[config.mk]
export PLATFORM = ihp-sg13g2
export DESIGN_NAME = a_lkp_responder
export DESIGN_NICKNAME = d
export VERILOG_FILES = /design/src/rtl/c_module_pkg.sv /design/src/rtl/a_lkp_rsp_arb.sv /design/src/rtl/a_lkp_responder.sv
export SDC_FILE = /design/constraint.sdc
export NUM_CORES = 1
export LEC_CHECK = 0
export BUFFER_PORTS_ARGS = -buffer_cell sg13g2_buf_1
export CAP_MARGIN = 20
export CORE_UTILIZATION = 50
export DETAILED_ROUTE_END_ITERATION = 8
export PLACE_DENSITY_LB_ADDON = 0.15
export SYNTH_ARGS = -nofsm -noshare
export SYNTH_HDL_FRONTEND = slang
export SYNTH_SLANG_ARGS = --single-unit
[constraint.sdc]
create_clock -name clk -period 3.6 [get_ports clk]
set_input_delay 0.36 -clock clk [delete_from_list [all_inputs] [get_ports clk]]
set_output_delay 0.36 -clock clk [all_outputs]
set_load 0.02 [all_outputs]
[src/rtl/c_module_pkg.sv]
// Shared widths, slot state encoding and slot record for the lookup responder.
package c_module_pkg;

  localparam int LKP_INFO_W = 32;
  localparam int REQ_ID_W   = 6;
  localparam int RSLT_W     = 16;
  localparam int LAT_CNT_W  = 5;

  typedef enum logic [1:0] {
    SLOT_IDLE  = 2'd0,
    SLOT_WAIT  = 2'd1,
    SLOT_READY = 2'd2
  } slot_state_e;

  // The result is folded at acceptance, so a slot never needs the full key.
  typedef struct packed {
    slot_state_e          state;
    logic [REQ_ID_W-1:0]  req_id;
    logic [RSLT_W-1:0]    rslt;
    logic [LAT_CNT_W-1:0] cnt;
  } slot_t;

  function automatic logic [RSLT_W-1:0] calc_rslt(input logic [LKP_INFO_W-1:0] info);
    return info[31:16] ^ info[15:0];
  endfunction

endpackage

[src/rtl/a_lkp_rsp_arb.sv]
// Fixed-priority picker: reports the lowest set index of a request vector.
module a_lkp_rsp_arb #(
  parameter  int N  = 8,
  localparam int IW = (N > 1) ? $clog2(N) : 1
) (
  input  logic [N-1:0]  req,
  output logic [IW-1:0] idx,
  output logic          any
);

  // Scanning downward lets the lowest set bit win the last assignment.
  always_comb begin
    any = 1'b0;
    idx = '0;
    for (int i = N - 1; i >= 0; i--) begin
      if (req[i]) begin
        any = 1'b1;
        idx = i[IW-1:0];
      end
    end
  end

endmodule

[src/rtl/a_lkp_responder.sv]
// Slot-based lookup responder: requests wait a latency, then retire lowest slot first.
// Define A_LKP_VAR_LAT_EN to extend each request's latency by info[1:0].
module a_lkp_responder
  import c_module_pkg::*;
#(
  parameter int SLOT_NUM = 8,
  parameter int BASE_LAT = 4
) (
  input  logic                  clk,
  input  logic                  rst_n,
  input  logic                  c2a_lkp_vld,
  input  logic [LKP_INFO_W-1:0] c2a_lkp_info,
  input  logic [REQ_ID_W-1:0]   c2a_lkp_req_id,
  output logic                  a2c_lkp_rdy,
  output logic                  a2c_lkp_rsp_vld,
  output logic [REQ_ID_W-1:0]   a2c_lkp_rsp_id,
  output logic [RSLT_W-1:0]     a2c_lkp_rslt
);

  localparam int IDX_W = (SLOT_NUM > 1) ? $clog2(SLOT_NUM) : 1;
  localparam logic [LAT_CNT_W-1:0] BASE_LAT_M1 = LAT_CNT_W'(BASE_LAT - 1);

  slot_t                slots     [SLOT_NUM];
  slot_t                slots_nxt [SLOT_NUM];
  logic [SLOT_NUM-1:0]  ready_vec;
  logic [SLOT_NUM-1:0]  idle_vec;
  logic [IDX_W-1:0]     rsp_idx;
  logic [IDX_W-1:0]     free_idx;
  logic                 rsp_any;
  logic                 free_any;
  logic                 accept;
  logic                 rdy_nxt;
  logic [LAT_CNT_W-1:0] acc_cnt;

  // A WAIT slot whose counter hit zero competes now, so its response lands at edge k+LAT.
  always_comb begin
    ready_vec = '0;
    idle_vec  = '0;
    for (int i = 0; i < SLOT_NUM; i++) begin
      ready_vec[i] = (slots[i].state == SLOT_READY) ||
                     ((slots[i].state == SLOT_WAIT) && (slots[i].cnt == '0));
      idle_vec[i]  = (slots[i].state == SLOT_IDLE);
    end
  end

  a_lkp_rsp_arb #(.N(SLOT_NUM)) u_rsp_arb (
    .req (ready_vec),
    .idx (rsp_idx),
    .any (rsp_any)
  );

  a_lkp_rsp_arb #(.N(SLOT_NUM)) u_free_arb (
    .req (idle_vec),
    .idx (free_idx),
    .any (free_any)
  );

  assign accept = c2a_lkp_vld && a2c_lkp_rdy && free_any;

`ifdef A_LKP_VAR_LAT_EN
  assign acc_cnt = BASE_LAT_M1 + LAT_CNT_W'(c2a_lkp_info[1:0]);
`else
  assign acc_cnt = BASE_LAT_M1;
`endif

  // A slot retiring this edge is not counted as free until the following edge.
  always_comb begin
    rdy_nxt = 1'b0;
    for (int i = 0; i < SLOT_NUM; i++) begin
      slots_nxt[i] = slots[i];
      if (slots[i].state == SLOT_WAIT) begin
        if (slots[i].cnt == '0) slots_nxt[i].state = SLOT_READY;
        else                    slots_nxt[i].cnt   = slots[i].cnt - 1'b1;
      end
      if (rsp_any && (rsp_idx == IDX_W'(i))) begin
        slots_nxt[i] = '0;
      end
      if (accept && (free_idx == IDX_W'(i))) begin
        slots_nxt[i].state  = SLOT_WAIT;
        slots_nxt[i].req_id = c2a_lkp_req_id;
        slots_nxt[i].rslt   = calc_rslt(c2a_lkp_info);
        slots_nxt[i].cnt    = acc_cnt;
      end
      if ((slots_nxt[i].state == SLOT_IDLE) && !(rsp_any && (rsp_idx == IDX_W'(i)))) begin
        rdy_nxt = 1'b1;
      end
    end
  end

  always_ff @(posedge clk or negedge rst_n) begin
    if (!rst_n) begin
      for (int i = 0; i < SLOT_NUM; i++) slots[i] <= '0;
      a2c_lkp_rdy     <= 1'b0;
      a2c_lkp_rsp_vld <= 1'b0;
      a2c_lkp_rsp_id  <= '0;
      a2c_lkp_rslt    <= '0;
    end else begin
      for (int i = 0; i < SLOT_NUM; i++) slots[i] <= slots_nxt[i];
      a2c_lkp_rdy     <= rdy_nxt;
      a2c_lkp_rsp_vld <= rsp_any;
      a2c_lkp_rsp_id  <= rsp_any ? slots[rsp_idx].req_id : '0;
      a2c_lkp_rslt    <= rsp_any ? slots[rsp_idx].rslt   : '0;
    end
  end

endmodule
==> results of run 1 <==
==> where the power goes <==
group          internal (mW)  switching (mW)
logic                   1.23            2.20
registers               5.28           0.356
clock network           1.47           0.820
==> cell families after synthesis <==
logic type | Yosys count
AND/OR/NAND/NOR | 400
AO/OA/AOI/OAI | 344
flip-flops | 256
buffers and inverters | 139
multiplexers | 45
XOR/XNOR | 30
==> through the flow <==
step / setup slack, ns / instances
after detailed placement: 1.239 / 1324
after global placement: 1.347 / 1324
after CTS: 1.215 / 1365
after global routing: 0.9209 / 1365
final: 1.202 / 1365
after floorplan: 1.961 / 1214
==> synth_stat cells, types with 2 or more instances <==
library cell and count:
nand2_1 51, buf_4 7, nor2b_1 19, buf_8 7
and3_1 3, or2_1 11, xnor2_1 23, and2_1 20
nand3_1 160, a21o_1 4, a221oi_1 12, nor4_2 2
nand3b_1 7, dfrbpq_1 256, o21ai_1 217, mux2_2 2
a21oi_1 56, xor2_1 7, nor3_1 28, nand2_2 4
inv_1 37, buf_1 62, or3_1 3, nand4_1 7
a22oi_1 54, or4_1 6, nand2b_1 24, mux2_1 43
buf_2 25, nor2_1 45, and4_1 3, nor4_1 6
==> critical path: stages, from the launching register on <==
cell and delay, ns:
dfrbpq_1 0.22, nor4_2 0.29, nand3b_1 0.17, a221oi_1 0.27, o21ai_1 0.15, a21oi_2 0.10, buf_1 0.23, nand2b_1 0.15
buf_1 0.21, buf_1 0.26, nand3_1 0.14, o21ai_1 0.06
==> sequential cells by signal (all words and copies together) (netlist names) <==
register         cells
a2c_lkp_rsp_id       6
a2c_lkp_rdy          1
a2c_lkp_rsp_vld      1
a2c_lkp_rslt        16
slots              232
==> worst min path at each step <==
stage	cells after the start	to	slack, ns	startpoint
global route	3	slots[198]	0.26	c2a_lkp_req_id[3]
detailed placement	2	slots[185]	0.28	slots[185]
finish	3	slots[198]	0.27	c2a_lkp_req_id[3]
global placement	2	slots[183]	0.27	slots[183]
floorplan	2	slots[120]	0.26	slots[120]
CTS	3	slots[198]	0.25	c2a_lkp_req_id[3]
==> layer usage <==
layer / track usage, % / part of all wire, %
Metal2: 24.62 / 52
Metal3: 16.67 / 45
Metal4: 0 / 2.5
Metal5: 0 / 0.072
==> cell type report <==
class | count | area [sq um]
inverter | 37 | 201.4
timing repair buffer | 212 | 1542
clock buffer | 41 | 1664
fill | 2245 | 18500
multi-input combinational | 819 | 8168
sequential | 256 | 12540
==> impl_summary.log, run 1 <==
INFO  metric fin_util = 56.59%
INFO  metric postPlaceCellArea = approximately 22000 sq um
INFO  metric max-cap-violations = 0
INFO  metric max_fanout_violation_count = 0
INFO  metric timing_worst_setup_path_type = reg2reg
INFO  metric arrival = 2.54 ns
INFO  metric area.growth.synth_to_final = 10.12%
INFO  metric cts-htree-levels = 3
INFO  metric timing.final.max_slew_violations = 0
INFO  metric timing.critical_path.from_type = flip-flop
INFO  metric clkSinkCount = around 260
INFO  metric route.layer.metal2.wl = 23960 microns
INFO  metric layout-drive-gt1-share = roughly 3.9%
INFO  metric crit_share_post_route = 66.61%
INFO  metric horizontal_extent_of_the_die = 244.3 microns
INFO  metric worst_hold_path_type = in2reg
INFO  metric grtUsageTotal = 10.14%
INFO  metric result_of_the_run = completed
INFO  metric number_of_hold_buffers_added_after_cts = 0
INFO  metric synth_simple_gate_area_share = approximately 16%
INFO  metric mappedNetlistArea = between 20000 and 25000 sq um
INFO  metric dr_wl_metal4 = around 1100 microns
INFO  metric post-synth-top-area-fraction = 57.27%
INFO  metric route.detailed.drc = 0
INFO  metric ir_drop = around 0.0061 V
INFO  metric ys.warnings.count = 1
INFO  metric synth-main-ff-cell = dfrbpq_1
INFO  metric final-hold-violation-count = 0
INFO  metric critical_path.reg2reg.endpoint = slots[48]
INFO  metric post-layout-total-power = approximately 11 mW
INFO  metric grt_remaining_overflow = 0
INFO  metric crit_path_end = slots[48]
INFO  metric timing.reg2reg.setup_slack = approximately 1.2 ns
INFO  metric critPathMaxFanout = 8
INFO  metric syn-mean-instance-area = 18.04 sq um
INFO  metric total_via_count_in_the_routed_design = 9712
INFO  metric setup_viol = 0
INFO  metric finalNetCount = 1408
INFO  metric cp-end-kind = flip-flop
INFO  metric timing_worst_slew_pin_value = 0.5373 ns
INFO  metric postSynthNetCount = 1255
INFO  metric final_common_cell = dfrbpq_1
INFO  metric fin_crit = 2.398 ns
INFO  metric whs = between 0.2 and 0.3 ns
INFO  metric diodes = 0
INFO  metric rsz0062_at_grt = false
INFO  metric synth-seq-area-share = a little under three fifths
INFO  metric ctsRootBufferMaster = buf_8
INFO  metric clkLatencyLatePin = 0.29 ns
INFO  metric clk_transition_reported_paths = approximately 0.03 ns
INFO  metric synth.lib_cells_used.distinct = 35
INFO  metric cts.repair.resized = 0
INFO  metric postCtsSetupBuffers = 0
INFO  metric rr_startpoint = slots[1]
INFO  metric final_total_negative_setup_slack = 0 ns
INFO  metric final_design_area_no_fill = 24120 sq um
INFO  metric synth_compound_gate_area_share = 15.08%
INFO  metric synth.area.top_cells = dfrbpq_1, o21ai_1, nand3_1
INFO  metric drt_first_iter_violations = 632
INFO  metric mostFrequentLayoutCells = dfrbpq_1, o21ai_1, buf_1
INFO  metric viasPerCell = 7.115
INFO  metric core = approximately 43000 sq um
INFO  metric synth_xor_area_share = 1.989%
INFO  metric reg2reg_depth = 11
INFO  metric start_util = 51.38%
INFO  metric number_of_synthesized_register_bits = 256
INFO  metric globalplace.congestion = between 0.4 and 0.5
INFO  metric cellLeakagePower = 1302 nW
INFO  metric clock_path_buffers = 3
INFO  metric grt_antenna_before_repair = 0
INFO  metric achievable-frequency = 0.4170 GHz
INFO  metric fin_worst_skew = 0.01108 ns
INFO  metric synth_comb_area_leader = simple AND/OR/NAND/NOR gates
INFO  metric first_pass_grt_wire_length = ~70000 microns
INFO  metric drt.antenna.violating_nets = 0
INFO  metric number_of_buffers_created_by_cts = 41
INFO  metric worst_ep_required_time = 3.75 ns
INFO  metric timing.critical_path.from = slots[1]
INFO  metric tapcell.inserted = 0
INFO  metric detailed_place_hpwl = 34270 microns
INFO  metric number_of_global_route_vias_before_repair = 9872
INFO  metric metal3_wirelength = ~21000 microns
INFO  metric syn_inst = between 1000 and 1500
INFO  metric cts_tree = built
INFO  metric synth.area.mux_share = roughly 3.7%
INFO  metric ioPinCount = 65
INFO  metric die_area = 59680 sq um
INFO  metric die-height = 244.3 microns
INFO  metric pin_count_of_the_biggest_net_entering_global_routing = 9
INFO  metric slew_headroom = about four fifths
INFO  metric wl_per_cell = 33.66 microns
INFO  metric power_density = roughly 470 nW/um^2
INFO  metric rows = 54
INFO  metric largest_area_contributor_in_the_synthesized_netlist = dfrbpq_1
INFO  metric port_buffers = 64
INFO  metric total_routed_length = roughly 46000 microns
INFO  metric first_pass_iters = 4
No activity file was read; power rests on OpenSTA's default activity.
==> inputs of run 2 (changes only) <==
--- a/config.mk
+++ b/config.mk
@@ -5,6 +5,7 @@
 export SDC_FILE = /design/constraint.sdc
 export NUM_CORES = 1
 export LEC_CHECK = 0
+export ABC_AREA = 1
 export BUFFER_PORTS_ARGS = -buffer_cell sg13g2_buf_1
 export CAP_MARGIN = 20
 export CORE_UTILIZATION = 50
==> constraint.sdc (replaced) <==
create_clock -name clk -period 2.1 [get_ports clk]
set_input_delay 0.21 -clock clk [delete_from_list [all_inputs] [get_ports clk]]
set_output_delay 0.21 -clock clk [all_outputs]
set_load 0.02 [all_outputs]
==> impl_summary.log, run 2 <==
INFO  metric synth-seq-area-share = 56.19%
INFO  metric ioPinCount = 65
INFO  metric total_routed_length = between 40000 and 50000 microns
INFO  metric clock_path_buffers = 3
INFO  metric slew_headroom = 81.69%
INFO  metric cellLeakagePower = between 1000 and 1500 nW
INFO  metric max-cap-violations = 0
INFO  metric multi_input_comb_area = about 8000 sq um
INFO  metric worst_hold_path_type = in2reg
INFO  metric tapcell.inserted = 0
INFO  metric synth-main-ff-cell = dfrbpq_1
INFO  metric ctsRootBufferMaster = buf_8
INFO  metric port_buffers = 64
INFO  metric route.layer.metal2.wl = 24040 microns
INFO  metric crit_path_end = slots[77]
INFO  metric detailedPlace.worstSlack = 0.04361 ns
INFO  metric achievable-frequency = 0.5152 GHz
INFO  metric cts_tree = built
INFO  metric synth.lib_cells_used.distinct = 33
INFO  metric synth.area.top_cells = dfrbpq_1, nand2_1, o21ai_1
INFO  metric syn_inst = 1432
INFO  metric result_of_the_run = completed
INFO  metric final-hold-violation-count = 0
INFO  metric globalplace.congestion = 0.4896
INFO  metric critical_path.reg2reg.endpoint = slots[77]
INFO  metric drt_first_iter_violations = 507
INFO  metric max_flop_register = slots
INFO  metric dr.max_layer_used = Metal4
INFO  metric first_pass_grt_wire_length = around 70000 microns
INFO  metric timing_worst_setup_path_type = reg2reg
INFO  metric grt_antenna_before_repair = 0
INFO  metric arrival = ~2.1 ns
INFO  metric largest_register_ff_count = between 200 and 250
INFO  metric clk_transition_reported_paths = 0.03 ns
INFO  metric cp-end-kind = flip-flop
INFO  metric timing.reg2reg.setup_slack = 0.16 ns
INFO  metric syn-mean-instance-area = 15.59 sq um
INFO  metric die-height = 246.3 microns
INFO  metric clkSinkCount = 256
INFO  metric timing.final.max_slew_violations = 0
INFO  metric mostFrequentLayoutCells = nand2_1, dfrbpq_1, o21ai_1
INFO  metric synth_common_cells = nand2_1, dfrbpq_1, o21ai_1
INFO  metric fillerInstances = roughly 2400
INFO  metric dr_wl_metal4 = 1453 microns
INFO  metric number_of_hold_buffers_added_after_cts = 0
INFO  metric layout-drive-gt1-share = ~8%
INFO  metric cts-htree-levels = 3
INFO  metric largestRegisters = slots: 232 flops, a2c_lkp_rslt: 16 flops, a2c_lkp_rsp_id: 6 flops
INFO  metric clkLatencyLatePin = 0.30 ns
INFO  metric metal3_wirelength = 20330 microns
INFO  metric rr_startpoint = slots[27]
INFO  metric pin_count_of_the_biggest_net_entering_global_routing = 9
INFO  metric ir_drop = 0.02146 V
INFO  metric max_fanout_violation_count = 0
INFO  metric die_area = 60660 sq um
INFO  metric timing.critical_path.from = slots[27]
INFO  metric fin_worst_skew = 0.01038 ns
INFO  metric core = roughly 44000 sq um
INFO  metric fin_crit = 1.941 ns
INFO  metric timing.critical_path.from_type = flip-flop
INFO  metric post-layout-total-power = 19.66 mW
INFO  metric crit_share_post_route = 92.42%
INFO  metric setup_viol = 0
INFO  metric detailed_place_hpwl = 34070 microns
INFO  metric area.growth.synth_to_final = 12.36%
INFO  metric start_util = 50.95%
INFO  metric mappedNetlistArea = roughly 22000 sq um
INFO  metric first_pass_iters = 5
INFO  metric rows = 55
INFO  metric finalWorstSetupSlack = between 0.15 and 0.2 ns
INFO  metric top_count_cell_post_synth = nand2_1
INFO  metric diodes = 0
INFO  metric number_of_buffers_created_by_cts = 41
INFO  metric finalNetCount = 1679
INFO  metric worst_ep_required_time = around 2.3 ns
INFO  metric grt_remaining_overflow = 0
INFO  metric viasPerCell = ~6.1
INFO  metric drt.antenna.violating_nets = 0
INFO  metric horizontal_extent_of_the_die = 246.3 microns
INFO  metric number_of_global_route_vias_before_repair = 10180
INFO  metric area.sequential = 12540 sq um
INFO  metric wl_per_cell = 28.01 microns
INFO  metric total_via_count_in_the_routed_design = around 9900
INFO  metric critPathMaxFanout = 7
INFO  metric largest_area_contributor_in_the_synthesized_netlist = dfrbpq_1
INFO  metric min_from = c2a_lkp_req_id[0]
INFO  metric grtUsageTotal = 9.967%
INFO  metric post-synth-top-area-fraction = 56.19%
INFO  metric ys.warnings.count = 1
INFO  metric route.detailed.drc = 0
INFO  metric number_of_synthesized_register_bits = 256
INFO  metric reg2reg_depth = 12
INFO  metric power_density = 783.9 nW/um^2
INFO  metric timing_worst_slew_pin_value = 0.4591 ns
INFO  metric fin_util = 57.25%
INFO  metric final_common_cell = nand2_1
INFO  metric postSynthNetCount = ~1500
==> run 2: how the worst min path moves through the flow <==
| stage | endpoint | slack (ns) | depth (start not counted) |
|---|---|---|---|
| 2_1_floorplan | slots[120] | 0.26 | 2 |
| 3_3_place_gp | slots[142] | 0.28 | 2 |
| 3_5_place_dp | slots[62] | 0.28 | 2 |
| 4_1_cts | slots[166] | 0.24 | 3 |
| 5_1_grt | slots[166] | 0.25 | 3 |
| 6_report | slots[166] | 0.26 | 3 |
==> run 2: kinds of logic after synthesis <==
logic type | count (synthesis) | share of synthesized area (%)
and+or+nand+nor | 643 | 23.09
AOI/OAI and AO/OA | 244 | 10.22
xor gates and xnor gates | 36 | 2.341
DFF | 256 | 56.19
buffers and inverters | 253 | 8.161
==> run 2: power breakdown <==
part	internal, mW	switching (mW)	total [mW]
Combinational	2.13	4.02	6.15
Sequential	9.09	0.502	9.59
Clock	2.53	1.39	3.92
==> run 2: cell type report <==
| class | count | area share (%) |
|---|---|---|
| clock buffer | 41 | 6.634 |
| inverter | 198 | 4.652 |
| multi-input combinational | 923 | 31.85 |
| sequential | 256 | 50.01 |
| timing repair buffer | 218 | 6.859 |
==> run 2: critical path: stages, from the launching register on <==
cell	delay, ns
dfrbpq_1	0.20
nor2_2	0.14
a21oi_1	0.10
nand2b_1	0.11
a21oi_1	0.15
inv_1	0.10
a21oi_1	0.15
nand3_1	0.14
inv_1	0.21
nor2_2	0.19
inv_8	0.06
buf_1	0.19
o21ai_1	0.08
==> run 2: timing repair <==
action | CTS | global route
setup buffers | 0 | 7
endpoints found under the setup margin | 0 | 121
endpoints found under the hold margin | 0 | 0
gates resized for setup | 0 | 21
==> run 2: metal layers <==
metal	global-route usage, %	up-vias
Metal5	0	-
Metal4	0.07181	0
Metal3	15.94	189
Metal2	24.78	4624
Metal1	-	5130
==> run 2: through the flow <==
stage                     hold WS (ns)  cells    TNS (ns)  cell area (sq um)
after CTS                       0.2409   1629           0              24960
after global placement          0.2755   1588   -0.006704              23300
after floorplan                 0.2573   1432           0              22320
after global routing            0.2503   1636  -0.0008913              25080
final                           0.2569   1636           0              25080
after detailed placement        0.2792   1588           0              23300
==> inputs of run 3 (changes only) <==
==> constraint.sdc (replaced) <==
create_clock -name clk -period 2.52 [get_ports clk]
set_input_delay 0.252 -clock clk [delete_from_list [all_inputs] [get_ports clk]]
set_output_delay 0.252 -clock clk [all_outputs]
set_load 0.02 [all_outputs]
==> impl_summary.log, run 3 (synthesis results as in run 2) <==
INFO  metric result_of_the_run = completed
INFO  metric timing.critical_path.cells = nor2_2 > nand3_1 > nor2_2 > nor2b_2 > nor2_2 > inv_4 > nand2_2 > nor2_2 > nand2b_1 > buf_1 > nand2_2 > nand2_2 > buf_1 > o21ai_1
INFO  metric core = between 40000 and 50000 sq um
INFO  metric die-height = 246.3 microns
INFO  metric critical_path_top_delay_cell = buf_1
INFO  metric critical_path.reg2reg.endpoint = slots[121]
INFO  metric final_common_cell = nand2_1
INFO  metric cts.repair.resized = 0
INFO  metric rsz0062_at_grt = false
INFO  metric route.detailed.drc = 0
INFO  metric reg2reg_depth = 14
INFO  metric max_fanout_violation_count = 0
INFO  metric clk_transition_reported_paths = 0.02 ns
INFO  metric cts_tree = built
INFO  metric largest_register_ff_count = ~230
INFO  metric worst_hold_path.endpoint = slots[140]
INFO  metric globalplace.congestion = 0.4831
INFO  metric power_density = 652.6 nW/um^2
INFO  metric viasPerCell = 6.161
INFO  metric fin_worst_skew = 0.01004 ns
INFO  metric ir_drop = 0.01597 V
INFO  metric timing.critical_path.from_type = flip-flop
INFO  metric grtUsageTotal = 10.02%
INFO  metric first_pass_grt_wire_length = between 70000 and 80000 microns
INFO  metric worstHoldPathCells = 2
INFO  metric diodes = 0
INFO  metric area.growth.synth_to_final = 10.86%
INFO  metric wl_per_cell = 28.47 microns
INFO  metric final_total_negative_setup_slack = 0 ns
INFO  metric total_via_count_in_the_routed_design = 9926
INFO  metric tapcell.inserted = 0
INFO  metric min_from = slots[140]
INFO  metric postCtsSetupBuffers = 0
INFO  metric ctsRootBufferMaster = buf_8
INFO  metric timing.critical_path.slowest_cell_delay = 0.28 ns
INFO  metric crit_share_post_route = 89.20%
INFO  metric number_of_buffers_created_by_cts = 41
INFO  metric number_of_global_route_vias_before_repair = around 10000
INFO  metric worst_path_most_repeated_cell = nor2_2
INFO  metric worst_hold_path_type = reg2reg
INFO  metric detailed_place_hpwl = 33810 microns
INFO  metric critPathMaxFanout = 8
INFO  metric slew_headroom = 79.39%
INFO  metric rows = 55
INFO  metric die_area = 60660 sq um
INFO  metric cts-htree-levels = 3
INFO  metric layout-drive-gt1-share = 6.331%
INFO  metric cp-end-kind = flip-flop
INFO  metric max_flop_register = slots
INFO  metric grt_antenna_before_repair = 0
INFO  metric grt_remaining_overflow = 0
INFO  metric mostFrequentLayoutCells = nand2_1, dfrbpq_1, o21ai_1
INFO  metric achievable-frequency = between 0.4 and 0.5 GHz
INFO  metric fin_crit = 2.248 ns
INFO  metric worst_ep_required_time = ~2.7 ns
INFO  metric timing_worst_slew_pin_value = roughly 0.52 ns
INFO  metric final-hold-violation-count = 0
INFO  metric timing.final.max_slew_violations = 0
INFO  metric clkSinkCount = 256
INFO  metric pin_count_of_the_biggest_net_entering_global_routing = 9
INFO  metric ioPinCount = 65
INFO  metric timing_worst_setup_path_type = reg2reg
INFO  metric clkLatencyLatePin = 0.29 ns
INFO  metric setup_viol = 0
INFO  metric horizontal_extent_of_the_die = 246.3 microns
INFO  metric arrival = approximately 2.4 ns
INFO  metric clock_path_buffers = 3
INFO  metric timing.reg2reg.setup_slack = 0.27 ns
INFO  metric largestRegisters = slots: 232 flops, a2c_lkp_rslt: 16 flops, a2c_lkp_rsp_id: 6 flops
INFO  metric port_buffers = 64
INFO  metric max-cap-violations = 0
INFO  metric number_of_hold_buffers_added_after_cts = 0
INFO  metric drt.antenna.violating_nets = 0
INFO  metric post-layout-total-power = 16.15 mW
INFO  metric drt_first_iter_violations = 596
INFO  metric finalNetCount = 1654
INFO  metric total_routed_length = 45870 microns
INFO  metric cellLeakagePower = around 1300 nW
INFO  metric first_pass_iters = 5
INFO  metric start_util = 50.95%
INFO  metric rr_startpoint = slots[204]
run 3: final cells by class:
type / count / area (sq um)
fillers: 2398 / 19060
flip-flops and latches: 256 / 12540
repair buffers: 193 / 1417
clock buffers: 41 / 1664
multi-input cells: 923 / 7958
inverters: 198 / 1165
run 3: per-layer routing:
metal	wire [microns]	global-route usage [%]	up-vias
Metal4	1335	0.03590	0
Metal3	20470	16.19	196
Metal1	-	-	5093
Metal2	24060	24.74	4637
Metal5	0	0	-
run 3: report_power, final:
group	total, mW	switching (mW)	internal, mW
sequential	7.99	0.418	7.57
combinational	4.90	3.31	1.59
clock	3.26	1.15	2.10
total	16.1	4.88	11.3
run 3: critical path, delay by kind of cell (launching register included):
kind,cells,cell delay (ns)
AOI/OAI and AO/OA,1,0.13
buffers and inverters,3,0.55
DFF,1,0.21
and+or+nand+nor,10,1.22
run 3: worst max path at each step:
| stage | slack (ns) | cells after the start | endpoint | startpoint |
|---|---|---|---|---|
| after global routing | 0.06 | 13 | slots[132] | slots[230] |
| after CTS | 0.28 | 13 | slots[121] | slots[230] |
| after detailed placement | 0.29 | 13 | slots[121] | slots[230] |
| after global placement | 0.34 | 13 | slots[124] | slots[230] |
| after floorplan | 0.98 | 17 | slots[71] | slots[204] |
| final | 0.27 | 14 | slots[121] | slots[204] |
run 3: stage by stage:
step	instance area [sq um]	hold slack (ns)	cells	utilization, %	setup slack, ns
after detailed placement	23080	0.2789	1570	52.69	0.2926
after global routing	24740	0.2969	1611	56.48	0.06258
after CTS	24740	0.2857	1611	56.48	0.2796
final	24740	0.2829	1611	56.48	0.2721
after floorplan	22320	0.2573	1432	-	0.9818
after global placement	23080	0.2723	1570	52.69	0.3396
